==> config.mk <==
export PLATFORM = asap7
export DESIGN_NAME = to_upper_gate
export DESIGN_NICKNAME = d
export VERILOG_FILES = /design/src/rtl/to_upper_gate.sv
export SDC_FILE = /design/constraint.sdc
export NUM_CORES = 1
export LEC_CHECK = 0
export ABC_AREA = 1
export BUFFER_PORTS_ARGS = -buffer_cell BUFx2_ASAP7_75t_R
export CAP_MARGIN = 20
export CELL_PAD_IN_SITES_DETAIL_PLACEMENT = 0
export CELL_PAD_IN_SITES_GLOBAL_PLACEMENT = 2
export CORE_UTILIZATION = 30
export CORNER = BC
export DETAILED_ROUTE_END_ITERATION = 12
export PLACE_DENSITY_LB_ADDON = 0.08
export SYNTH_ARGS = -nofsm -noshare
export SYNTH_HDL_FRONTEND = slang
export SYNTH_SLANG_ARGS = --single-unit
==> constraint.sdc <==
# times in ps, capacitances in fF
create_clock -name clk -period 150 [get_ports clk]
set_input_delay 15 -clock clk [delete_from_list [all_inputs] [get_ports clk]]
set_output_delay 15 -clock clk [all_outputs]
set_load 0.5 [all_outputs]
==> src/rtl/to_upper_gate.sv <==
// Purpose : registered ASCII lower-to-upper converter; the 'a'..'z' detect is built from gate primitives.
// Latency : 1 cycle from in_valid/ascii_in to out_valid/ascii_out/was_lower.
// Backpres: none; accepts one byte every cycle, back-to-back.
//
// Ports:
//   clk        system clock, rising-edge
//   rst_n      synchronous active-low reset
//   in_valid   ascii_in carries a byte this cycle
//   ascii_in   input character code
//   ascii_out  converted character (registered, holds when no new byte)
//   out_valid  ascii_out was updated on the last edge
//   was_lower  the byte in ascii_out was a lowercase letter and was converted
module to_upper_gate (
    input  logic       clk,
    input  logic       rst_n,
    input  logic       in_valid,
    input  logic [7:0] ascii_in,
    output logic [7:0] ascii_out,
    output logic       out_valid,
    output logic       was_lower
);

    // ------------------------------------------------------------------
    // Lowercase detect: ~b7 & b6 & b5 & (b[4:0] != 0) & (b[4:0] <= 26)
    // ------------------------------------------------------------------
    logic nonzero;      // low five bits not all zero (excludes '`')
    logic b1_and_b0;
    logic low_ge27_sel; // b1&b0 | b2 : picks out 27..31 once b4&b3 is known
    logic gt26;         // low five bits in 27..31 (excludes '{'..DEL)
    logic le26;
    logic b7_n;
    logic is_lower;
    logic is_lower_n;
    logic bit5_next;

    or  u_nz    (nonzero, ascii_in[4], ascii_in[3], ascii_in[2], ascii_in[1], ascii_in[0]);
    and u_b10   (b1_and_b0, ascii_in[1], ascii_in[0]);
    or  u_sel   (low_ge27_sel, b1_and_b0, ascii_in[2]);
    and u_gt26  (gt26, ascii_in[4], ascii_in[3], low_ge27_sel);
    not u_le26  (le26, gt26);
    not u_b7n   (b7_n, ascii_in[7]);
    and u_lower (is_lower, b7_n, ascii_in[6], ascii_in[5], nonzero, le26);

    // Clearing bit 5 is the whole conversion; every other bit passes through.
    not u_lown  (is_lower_n, is_lower);
    and u_b5    (bit5_next, ascii_in[5], is_lower_n);

    logic [7:0] out_next;
    assign out_next = {ascii_in[7:6], bit5_next, ascii_in[4:0]};

    // ------------------------------------------------------------------
    // Output register stage
    // ------------------------------------------------------------------
    logic [7:0] ascii_q,     ascii_d;
    logic       was_lower_q, was_lower_d;
    logic       out_valid_q, out_valid_d;

    // Data and flag hold when no byte arrives; only out_valid drops.
    always_comb begin
        ascii_d     = ascii_q;
        was_lower_d = was_lower_q;
        out_valid_d = 1'b0;
        if (in_valid) begin
            ascii_d     = out_next;
            was_lower_d = is_lower;
            out_valid_d = 1'b1;
        end
    end

    always_ff @(posedge clk) begin
        if (!rst_n) begin
            ascii_q     <= 8'h00;
            was_lower_q <= 1'b0;
            out_valid_q <= 1'b0;
        end else begin
            ascii_q     <= ascii_d;
            was_lower_q <= was_lower_d;
            out_valid_q <= out_valid_d;
        end
    end

    assign ascii_out = ascii_q;
    assign was_lower = was_lower_q;
    assign out_valid = out_valid_q;

endmodule

==> impl.org, run 1 <==
** Outcome
- Outcome :: completed

** Layout
- Final net count :: 91
- 0 antenna diodes ended up in the layout.
- Commonest non-fill, non-tap cells in the layout :: 23 x BUFx2, 13 x INVx1, 12 x OA21x2
- After routing the design area is 9.564 um2.
- Measured on the finished design, the core utilization comes to 0.4336.
- In the final layout, the share of cells above drive strength 1 is 0.5128.
- Leaving out fill and tap cells, the most frequent cell in the layout is BUFx2.
- Area added between synthesis and finish :: 35.82%

** Global route
- Global routing finished with a remaining overflow of 0.
- Pin count of the biggest net entering global routing :: 11
- For this run, the total global-route usage over all layers was measured as 0.03812.
- Global-route wire length before repair :: 236 um
- Via count of the first global-routing pass :: approximately 560

** Die
- For this configuration, the core starts out at a cell density of 0.3192.
- The floorplan step set the die height to 6.844 um.
- The die covers about 47 um2.
- Placement row count :: 17
- The core region is roughly 22 um2.
- For this design the top-level I/O count stands at 21.
- Floorplan die width :: 6.844 um

** Routing
- In the routed design, unresolved DRC markers number 0.
- Summed over all layers, the routed wires come to approximately 130 um.
- The detail route stage leaves a number of antenna-violating nets equal to 0.
- The routed layout has 535 vias.
- Pre-Repair DR Iteration Count :: 2
- Iteration-0 DRC Markers :: 8
- After detailed routing, the average wire length per cell comes to around 1.2 um.
- Post-DR vias/cell :: 4.777

** Clock tree
- Counting along the longest clock path gives a buffer depth of 2.
- CTS hold repair buffers :: 0
- The number of setup buffers added after CTS is 0.
- CTS root buf :: BUFx2
- Post-CTS clock slew at the launch and capture registers of the worst setup and hold paths :: between 10 and 15 ps
- Skew-Pair Late Insertion Delay :: ~28 ps
- Clock tree sinks :: 10
- TritonCTS clock tree :: done
- Number of clock buffers inserted by TritonCTS :: 3
- Post_cts resized :: 0
- Max H-tree Level :: 1

** Pwr
- Static leakage :: 0.004940 uW
- Worst-case vdd ir drop :: around 5.6 mV
- Dividing total power by cell area gives a power density of 22660 nW/um2.

** Synthesis
- Count of state elements after synthesis :: 10
- Sequential-to-total area share from yosys stat :: 0.4141
- After synthesis the cells add up to 7.042 um2.
- Synthesized netlist cell count :: 56
- Post-synthesis area per instance :: between 0.1 and 0.15 um2
- Counting every net in the synthesized netlist gives between 60 and 70.
- Count of distinct cell types in the synthesized netlist :: 14
- Count of warnings emitted by yosys :: 1

** Placement
- Gpl congestion :: 0.4681
- Pre-CTS setup slack :: between 30 and 40 ps
- Cell Area, Placed :: 9.346 um2
- Port Buffer Count :: 20
- Post-detailed-placement half-perimeter wirelength :: between 100 and 150 um

** Critical path
- For this run, the slowest stage of the critical path takes approximately 40 ps.
- Cell-by-cell listing of the critical path :: INVx1 > BUFx2
- STA classifies the critical path startpoint as a flop.
- By startpoint and endpoint, the worst setup path is classified as reg -> out.
- For this design, the slowest cell found on the critical path is DFFHQNx1.
- The kind of cell with the highest combined delay along the critical path is flip-flops.
- Of all nets on the critical path, the largest fanout is 2.
- The number of buffers and inverters on the critical path is 2.
- At the worst endpoint, the required time is approximately 140 ps.
- CP arrival :: 89 ps
- Crit. End Element :: primary output

** STA
- Final Skew :: 0 ps
- Measured against its own limit, the worst slew margin works out to 0.8614.
- Worst slew pin tran :: 44.35 ps
- Of the available clock period, the critical path in the final layout requires 0.6927.
- Max Fclk :: about 9600 MHz
- Total count of max-transition violations in the final report :: 0
- Setup total negative slack on the finished layout was measured at 0 ps.
- Worst Slack Setup Final :: 46.09 ps
- Final setup viols :: 0
- Final min period :: just over 100 ps
- Setup repair after global routing left no endpoint under its margin.
- Number of hold-slack violations in the final timing report :: 0

** Job
- Across the run, the number of max-cap violations was 0.

** Worst hold path
- Path category of the worst min-delay check :: in -> reg
-- stage by stage --
| stage | instances | hold WS (ps) | power [uW] |
|---|---|---|---|
| 2_1_floorplan | 56 | 17.15 | 142.0 |
| 3_3_place_gp | 109 | 34.56 | 160.6 |
| 3_5_place_dp | 109 | 34.57 | 160.6 |
| 4_1_cts | 112 | 2.637 | 218.9 |
| 5_1_grt | 112 | 2.555 | 223.9 |
| 6_report | 112 | 2.490 | 216.7 |
-- cell usage after synthesis --
master	number	area, um2
INVx1	13	0.5686
OA21x2	12	1.225
DFFHQNx1	10	2.916
AND2x2	4	0.3499
AOI21x1	4	0.4666
AO21x1	3	0.2624
NAND2x1	2	0.1750
NOR2x1	2	0.1750
AOI211x1	1	0.1750
BUFx6f	1	0.1458
INVx8	1	0.1458
NAND3x1	1	0.1604
NOR3x1	1	0.1604
OAI21x1	1	0.1166
-- flip-flops by register name, indices dropped and copies added (netlist names) --
name       cells
ascii_out      8
out_valid      1
was_lower      1
-- cell type report --
| class | count | area (um2) |
|---|---|---|
| multi-input combinational | 31 | 3.266 |
| timing repair buffer | 20 | 1.458 |
| sequential | 10 | 2.916 |
| clock buffer | 3 | 0.2187 |
| fill | 141 | 12.50 |
| inverter | 14 | 0.7144 |
| tap | 34 | 0.9914 |
-- power breakdown --
part	switching (uW)	internal (uW)	leakage, uW
combinational	22.3	25.0	0.00321
clock	32.8	27.0	0.000130
sequential	2.47	107	0.00160
total	57.6	159	0.00494
-- cells by family (layout without fill, tap and decap cells) --
kind of cell,count (synthesis),after routing,synth area share
AO/OA/AOI/OAI,21,21,0.3188
flip-flops,10,10,0.4141
AND/OR/NAND/NOR,10,10,0.1449
buffers and inverters,15,37,0.1222
-- layer usage --
layer	track usage	up-vias	routed length (um)
M1	-	221	-
M4	0.01630	15	8
M5	0.02452	0	11
M3	0.06549	27	55
M7	0	-	0
M2	0.08243	272	58
M6	0	0	0
-- path summary, 6_finish.rpt --
check               startpoint           end  slack (ps)  depth (start not counted)
setup reg to reg  ascii_out[5]  ascii_out[5]          61                          3
hold reg to reg   ascii_out[7]  ascii_out[7]          41                          1
setup / recovery  ascii_out[7]  ascii_out[7]          46                          2
hold / removal     ascii_in[1]  ascii_out[1]           2                          2
Power figures use the tool's default switching activity.
==> inputs of run 2 (changes only) <==
- CORE_UTILIZATION: 30 -> 28
- clock period: 150 -> 98 ps (I/O delays scaled with it)
==> impl.org, run 2 (synthesis gave the netlist of run 1 again) <==
** Pwr
- Power per standard cell area :: around 32000 nW/um2
- Clock network power share :: 0.258
- The worst-case IR drop observed on VDD is 11.20 mV.
- For this design the static power due to leakage is 0.006091 uW.
- Internal power component :: 261.3 uW
- Combinational power share :: 0.267
- Of the total power, the share spent switching nets is 0.2605.
- In this run the power spent charging and discharging nets is 92.07 uW.
- The share of total power dissipated in sequential elements is 0.475.

** Global route
- All-layer global routing usage :: 0.04017
- After global routing the overflow that remains totals 0.
- Via count of the first global-routing pass :: 627
- Global-route wire length before repair :: 244 um
- Entering global routing, the biggest net connects 10 pins.

** Die
- Measured along the x axis, the die boundary spans between 7 and 8 um.
- Core Footprint :: 24.14 um2
- For this configuration, the core starts out at a cell density of 0.2917.
- Row generation in the floorplan step produced 18 rows.
- Vertical die dimension :: 7.015 um
- The floorplan step defined a die boundary enclosing approximately 50 um2.
- Boundary Pins :: 21

** STA
- Setup repair after global routing could not meet its margin everywhere.
- Slew Limit Headroom :: 0.9257
- The tightest hold path in the finished design has a slack of 5.944 ps.
- Final-layout setup total negative slack :: -0.1471 ps
- Timing would allow up to 10190 MHz.
- For the pin with the worst max-slew slack, the measured transition is around 24 ps.
- The smallest clock period supported by the final layout is computed as roughly 98 ps.
- Final period util :: 1.002
- Final setup viols :: 1
- Between clock sinks in the finished design, the worst skew comes to 0 ps.
- In the post-route analysis, the smallest setup slack over all paths is -0.1471 ps.
- The count of pins over their slew limit is 0.
- Number of hold-slack violations in the final timing report :: 0

** Job
- Max-cap viol count :: 0

** Layout
- Max reg flops :: 8
- The library cell used most frequently in the layout, excluding fill and tap cells, is BUFx2.
- Fill cells in the final layout number 160.
- Count of inserted antenna diode cells :: 0
- The finished layout holds 129 standard cells, fillers aside.
- Final net count :: about 110
- Core utilization of the finished layout :: 0.4565
- Fraction of final layout cells with drive strength greater than 1 :: 0.5914
- Area added between synthesis and finish :: 56.53%
- Commonest non-fill, non-tap cells in the layout :: 21 x BUFx2, 16 x BUFx3, 13 x INVx1

** Placement
- Detailed placement ended at an HPWL of 117.9 um.
- Gpl congestion :: 0.4767
- Post-Place Cells :: 115
- Port Buffer Count :: 20

** Clock tree
- Maximum buffer depth of the clock tree :: 2
- The clock net in this run drives a total of 10 sinks.
- The tree is rooted in a BUFx2.
- Clock-pin slew was measured on the worst setup and hold paths at 14 ps.
- TritonCTS clock tree :: done
- In this run the number of H-tree levels came out at 1.
- Buffers inserted during clock tree synthesis total 3.
- For the worst-skew pair, the clock arrives at the later sink with an insertion delay of roughly 28 ps.

** Routing
- In the routed layout, each cell is associated on average with a via count of 4.450.
- For this run, design rule violations remaining after detail routing come to 0.
- Pre-Repair DR Iteration Count :: 2
- Once detail routing completed, the nets flagged for antenna violations numbered 0.
- Iteration-0 DRC Markers :: 7
- After detailed routing, the total wire length is ~140 um.
- Via Count :: 574
- Average wire length per cell after detail routing :: 1.078 um

** Critical path
- For the worst setup path, the data required time is 88 ps.
- The number of buffers and inverters on the critical path is 2.
- CP arrival :: around 90 ps
- Type of element launching the critical path :: flop
- In this run the worst path has a maximum fanout of 2.
- Length in cells of the worst reg-to-reg path :: 4
- The critical path runs through a total of 2 cells.
- Slowest library cell on the worst path :: DFFHQNx1
- The critical path in this run is classified as reg -> out.
- Largest stage delay, worst path :: 40 ps
- Cell-by-cell listing of the critical path :: INVx1 > BUFx3
- Family with the most delay on the worst path :: flip-flops
- Crit. End Element :: primary output

** Worst hold path
- The path class of the tightest hold or removal check is in -> reg.
- Counting instances, the worst hold path has a depth of 4.

** Outcome
- Outcome :: complete, but fails checks
- Violated checks :: setup timing
==> run 2: path summary, 6_finish.rpt <==
kind | startpoint | end | slack (ps)
hold / removal | ascii_in[5] | ascii_out[5] | 6
hold reg to reg | was_lower | was_lower | 46
setup / recovery | ascii_out[5] | ascii_out[5] | -0.1
setup reg to reg | ascii_out[0] | ascii_out[0] | 5
==> run 2: area by class of cell <==
| type | count | area [um2] | share of cell area |
|---|---|---|---|
| inverter | 14 | 0.7144 | 0.06481 |
| sequential | 10 | 2.916 | 0.2645 |
| multi-input combinational | 31 | 3.266 | 0.2963 |
| timing repair buffer | 35 | 2.858 | 0.2593 |
| clock buffer | 3 | 0.2187 | 0.01984 |
| tap | 36 | 1.050 | 0.09524 |
==> run 2: tightest hold or removal path: stages <==
cell and delay (ps):
BUFx2 13, INVx1 5, AO21x1 13, AOI21x1 6
==> run 2: repair_timing <==
item / 4_1_cts / 5_1_grt
hold endpoints to repair: 7 / 0
gates resized for setup: 4 / 5
endpoints found under the setup margin: 4 / 9
setup buffers: 1 / 3
hold buffers: 7 / 0
==> run 2: per-layer routing <==
layer | track usage | routed length [um] | vias to the layer above
M1 | - | - | 251
M2 | 0.06591 | 49 | 280
M3 | 0.07771 | 62 | 26
M4 | 0.02864 | 12 | 17
M5 | 0.02756 | 14 | 0
M6 | 0 | 0 | 0
M7 | 0 | 0 | -
==> run 2: metrics by stage <==
stage / instance area, um2 / worst slack [ps] / power (uW)
3_5_place_dp: 9.812 / 3.771 / 251.9
2_1_floorplan: 7.042 / 6.966 / 217.3
4_1_cts: 10.69 / -0.8597 / 349.8
5_1_grt: 11.02 / -4.429 / 366.3
3_3_place_gp: 9.812 / 3.772 / 251.4
6_report: 11.02 / -0.1471 / 353.4
==> run 2: power by group through the flow <==
stage / sequential, uW / combinational (uW) / clock, uW
6_report: 168 / 94.5 / 91.2
2_1_floorplan: 172 / 45.4 / 0
3_3_place_gp: 172 / 79.2 / 0
3_5_place_dp: 172 / 79.5 / 0
5_1_grt: 168 / 99.4 / 99.1
4_1_cts: 168 / 89.2 / 92.9
==> inputs of run 3 (changes only) <==
==> constraint.sdc (replaced) <==
# times in ps, capacitances in fF
create_clock -name clk -period 98 [get_ports clk]
set_input_delay 19.6 -clock clk [delete_from_list [all_inputs] [get_ports clk]]
set_output_delay 19.6 -clock clk [all_outputs]
set_load 0.5 [all_outputs]
==> impl.org, run 3 (synthesis gave the netlist of run 1 again) <==
** Critical path
- Slowest library cell on the worst path :: DFFHQNx1
- Data arrives at the worst endpoint at 90 ps.
- Largest stage delay, worst path :: 41 ps
- Cell-by-cell listing of the critical path :: INVx1 > BUFx3
- Crit Path Class :: reg -> out
- Crit. End Element :: primary output
- Type of element launching the critical path :: flop
- In this run the worst path has a maximum fanout of 2.
- Worst endpoint required time :: 78 ps

** Global route
- The number of global-route vias before repair is 612.
- For this run, the total global-route usage over all layers was measured as 0.04018.
- In the global route stage, M2 resource usage came out at 0.07202.
- For this run the aggregate overflow at the end of global routing stands at 0.
- Most used routing layer in global routing :: M3
- Pin count of the biggest net entering global routing :: 10
- The first global-routing pass estimated 241 um of wire.
- Global-route track usage on M3 :: 0.07836
- In the global route stage, M4 resource usage came out at 0.02359.

** Clock tree
- Clock tree sinks :: 10
- CTS built an H-tree with a depth of 1.
- In this run the deepest clock path goes through 2 buffers.
- Counting the buffers created by CTS gives 3.
- CTS root buf :: BUFx2
- TritonCTS clock tree :: done
- At the later pin of the worst-skew pair, clock insertion delay measures 29 ps.
- Post-CTS clock slew at the launch and capture registers of the worst setup and hold paths :: 16 ps

** Layout
- Post-route design area :: 10.88 um2
- Fillers :: about 140
- Count of inserted antenna diode cells :: 0
- Core utilization of the finished layout :: 0.4505
- For this run, the post-layout net count is 101.
- Fraction of final layout cells with drive strength greater than 1 :: 0.5730
- Commonest non-fill, non-tap cells in the layout :: 18 x BUFx3, 13 x INVx1, 13 x BUFx2
- From synthesis to final layout, the design area changed by 54.45%.
- Most common cell after layout, fill and taps aside :: BUFx3
- Max reg flops :: 8

** Placement
- The congestion estimate from routability-driven global placement came to 0.4816.
- Post-detailed-placement half-perimeter wirelength :: approximately 120 um
- Cell Area, Placed :: roughly 10 um2
- In this run the tool buffered the top-level ports with 20 buffer cells.

** Routing
- Total routed wirelength :: about 140 um
- Detailed routing inserted a total of 556 vias.
- The count of nets left with antenna violations once routing finished came out at 0.
- Post-DR vias/cell :: between 4 and 5
- After the first detailed-routing iteration, the DRC count stood at 14.
- Pre-Repair DR Iteration Count :: 2
- In the final routing, the length of wire on M2 measures 55 um.
- Number of remaining DRC errors :: 0
- Summed over all nets, wire length on M3 after detailed routing comes to approximately 66 um.
- Detailed routing placed a total of approximately 9 um of wire on M4.
- Average wire length per cell after detail routing :: 1.152 um

** STA
- In the post-route analysis, the smallest setup slack over all paths is -11.38 ps.
- Setup violations remaining at the end of the flow were counted as 10.
- Total count of max-transition violations in the final report :: 0
- Final min period :: 109.4 ps
- For the pin with the worst max-slew slack, the measured transition is 23.81 ps.
- Setup repair after global routing could not meet its margin everywhere.
- Worst Hold Margin :: 6.424 ps
- Across the routed clock network, the largest skew measured is 0 ps.
- Max Fclk :: about 9100 MHz
- Of the available clock period, the critical path in the final layout requires 1.116.
- Slew Limit Headroom :: 0.9256
- The final hold violation count came to 0.

** Die
- The die covers 49.21 um2.
- Vertical die dimension :: about 7.0 um
- Core Footprint :: 24.14 um2
- From left edge to right edge, the die measures about 7.0 um.
- Initial Utilization :: 0.2917
- Boundary Pins :: 21
- In this run the core area contains 18 standard-cell rows.

** Worst hold path
- The tightest min-delay check is of the in -> reg type.

** Pwr
- Across the VDD grid, the largest voltage drop is 9.709 mV.
- For this design the static power due to leakage is 0.006095 uW.
- For this design the ratio of total power to cell area is approximately 35000 nW/um2.

** Job
- Max-cap viol count :: 0

** Outcome
- The run finished, with violations left.
- Violated checks :: setup timing
run 3: cell count changes in the layout (fill, tap and decap cells not counted), sizes merged:
cell	previous run	this run
BUF	38	34
run 3: repair_timing:
action | in CTS | in global routing
setup endpoints to repair | 10 | 10
hold buffers | 0 | 0
gates cloned | 0 | 0
resized for setup | 10 | 0
setup buffers | 4 | 0
run 3: worst paths after layout:
check	from	to	slack [ps]	cells past startpoint
setup / recovery	ascii_out[7]	ascii_out[7]	-11	2
hold / removal	ascii_in[1]	ascii_out[1]	6	2
setup reg to reg	ascii_out[0]	ascii_out[0]	4	4
hold reg to reg	was_lower	was_lower	46	2
run 3: per-stage QoR:
stage	TNS (ps)	setup WS, ps	power (uW)	std cells
2_1_floorplan	0	0.8624	217.3	56
3_3_place_gp	-35.38	-5.656	254.8	117
3_5_place_dp	-39.81	-6.045	255.1	117
4_1_cts	-101.2	-11.82	387.7	125
5_1_grt	-129.9	-14.76	397.6	125
6_report	-94.10	-11.38	384.2	125
run 3: area by class of cell:
| cell class | count | area [um2] | share of cell area |
|---|---|---|---|
| multi-input combinational | 31 | 3.266 | 0.3003 |
| clock buffer | 4 | 0.3353 | 0.03083 |
| inverter | 14 | 0.7144 | 0.06568 |
| tap | 36 | 1.050 | 0.09651 |
| sequential | 10 | 2.916 | 0.2681 |
| timing repair buffer | 30 | 2.595 | 0.2386 |
run 3: worst max-delay path, delay by kind of cell (launching register included):
family	cells	cell delay, ps
flip-flops	1	41
buffers and inverters	2	19
run 3: power breakdown:
group          switching (uW)  internal (uW)
clock                    58.9           65.6
sequential               3.66            164
combinational            38.0           54.5
run 3: routing by layer:
layer	up-vias	part of all wire
M1	242	-
M2	274	0.38
M3	25	0.46
M4	15	0.063
M5	0	0.090
M6	0	0
M7	-	0
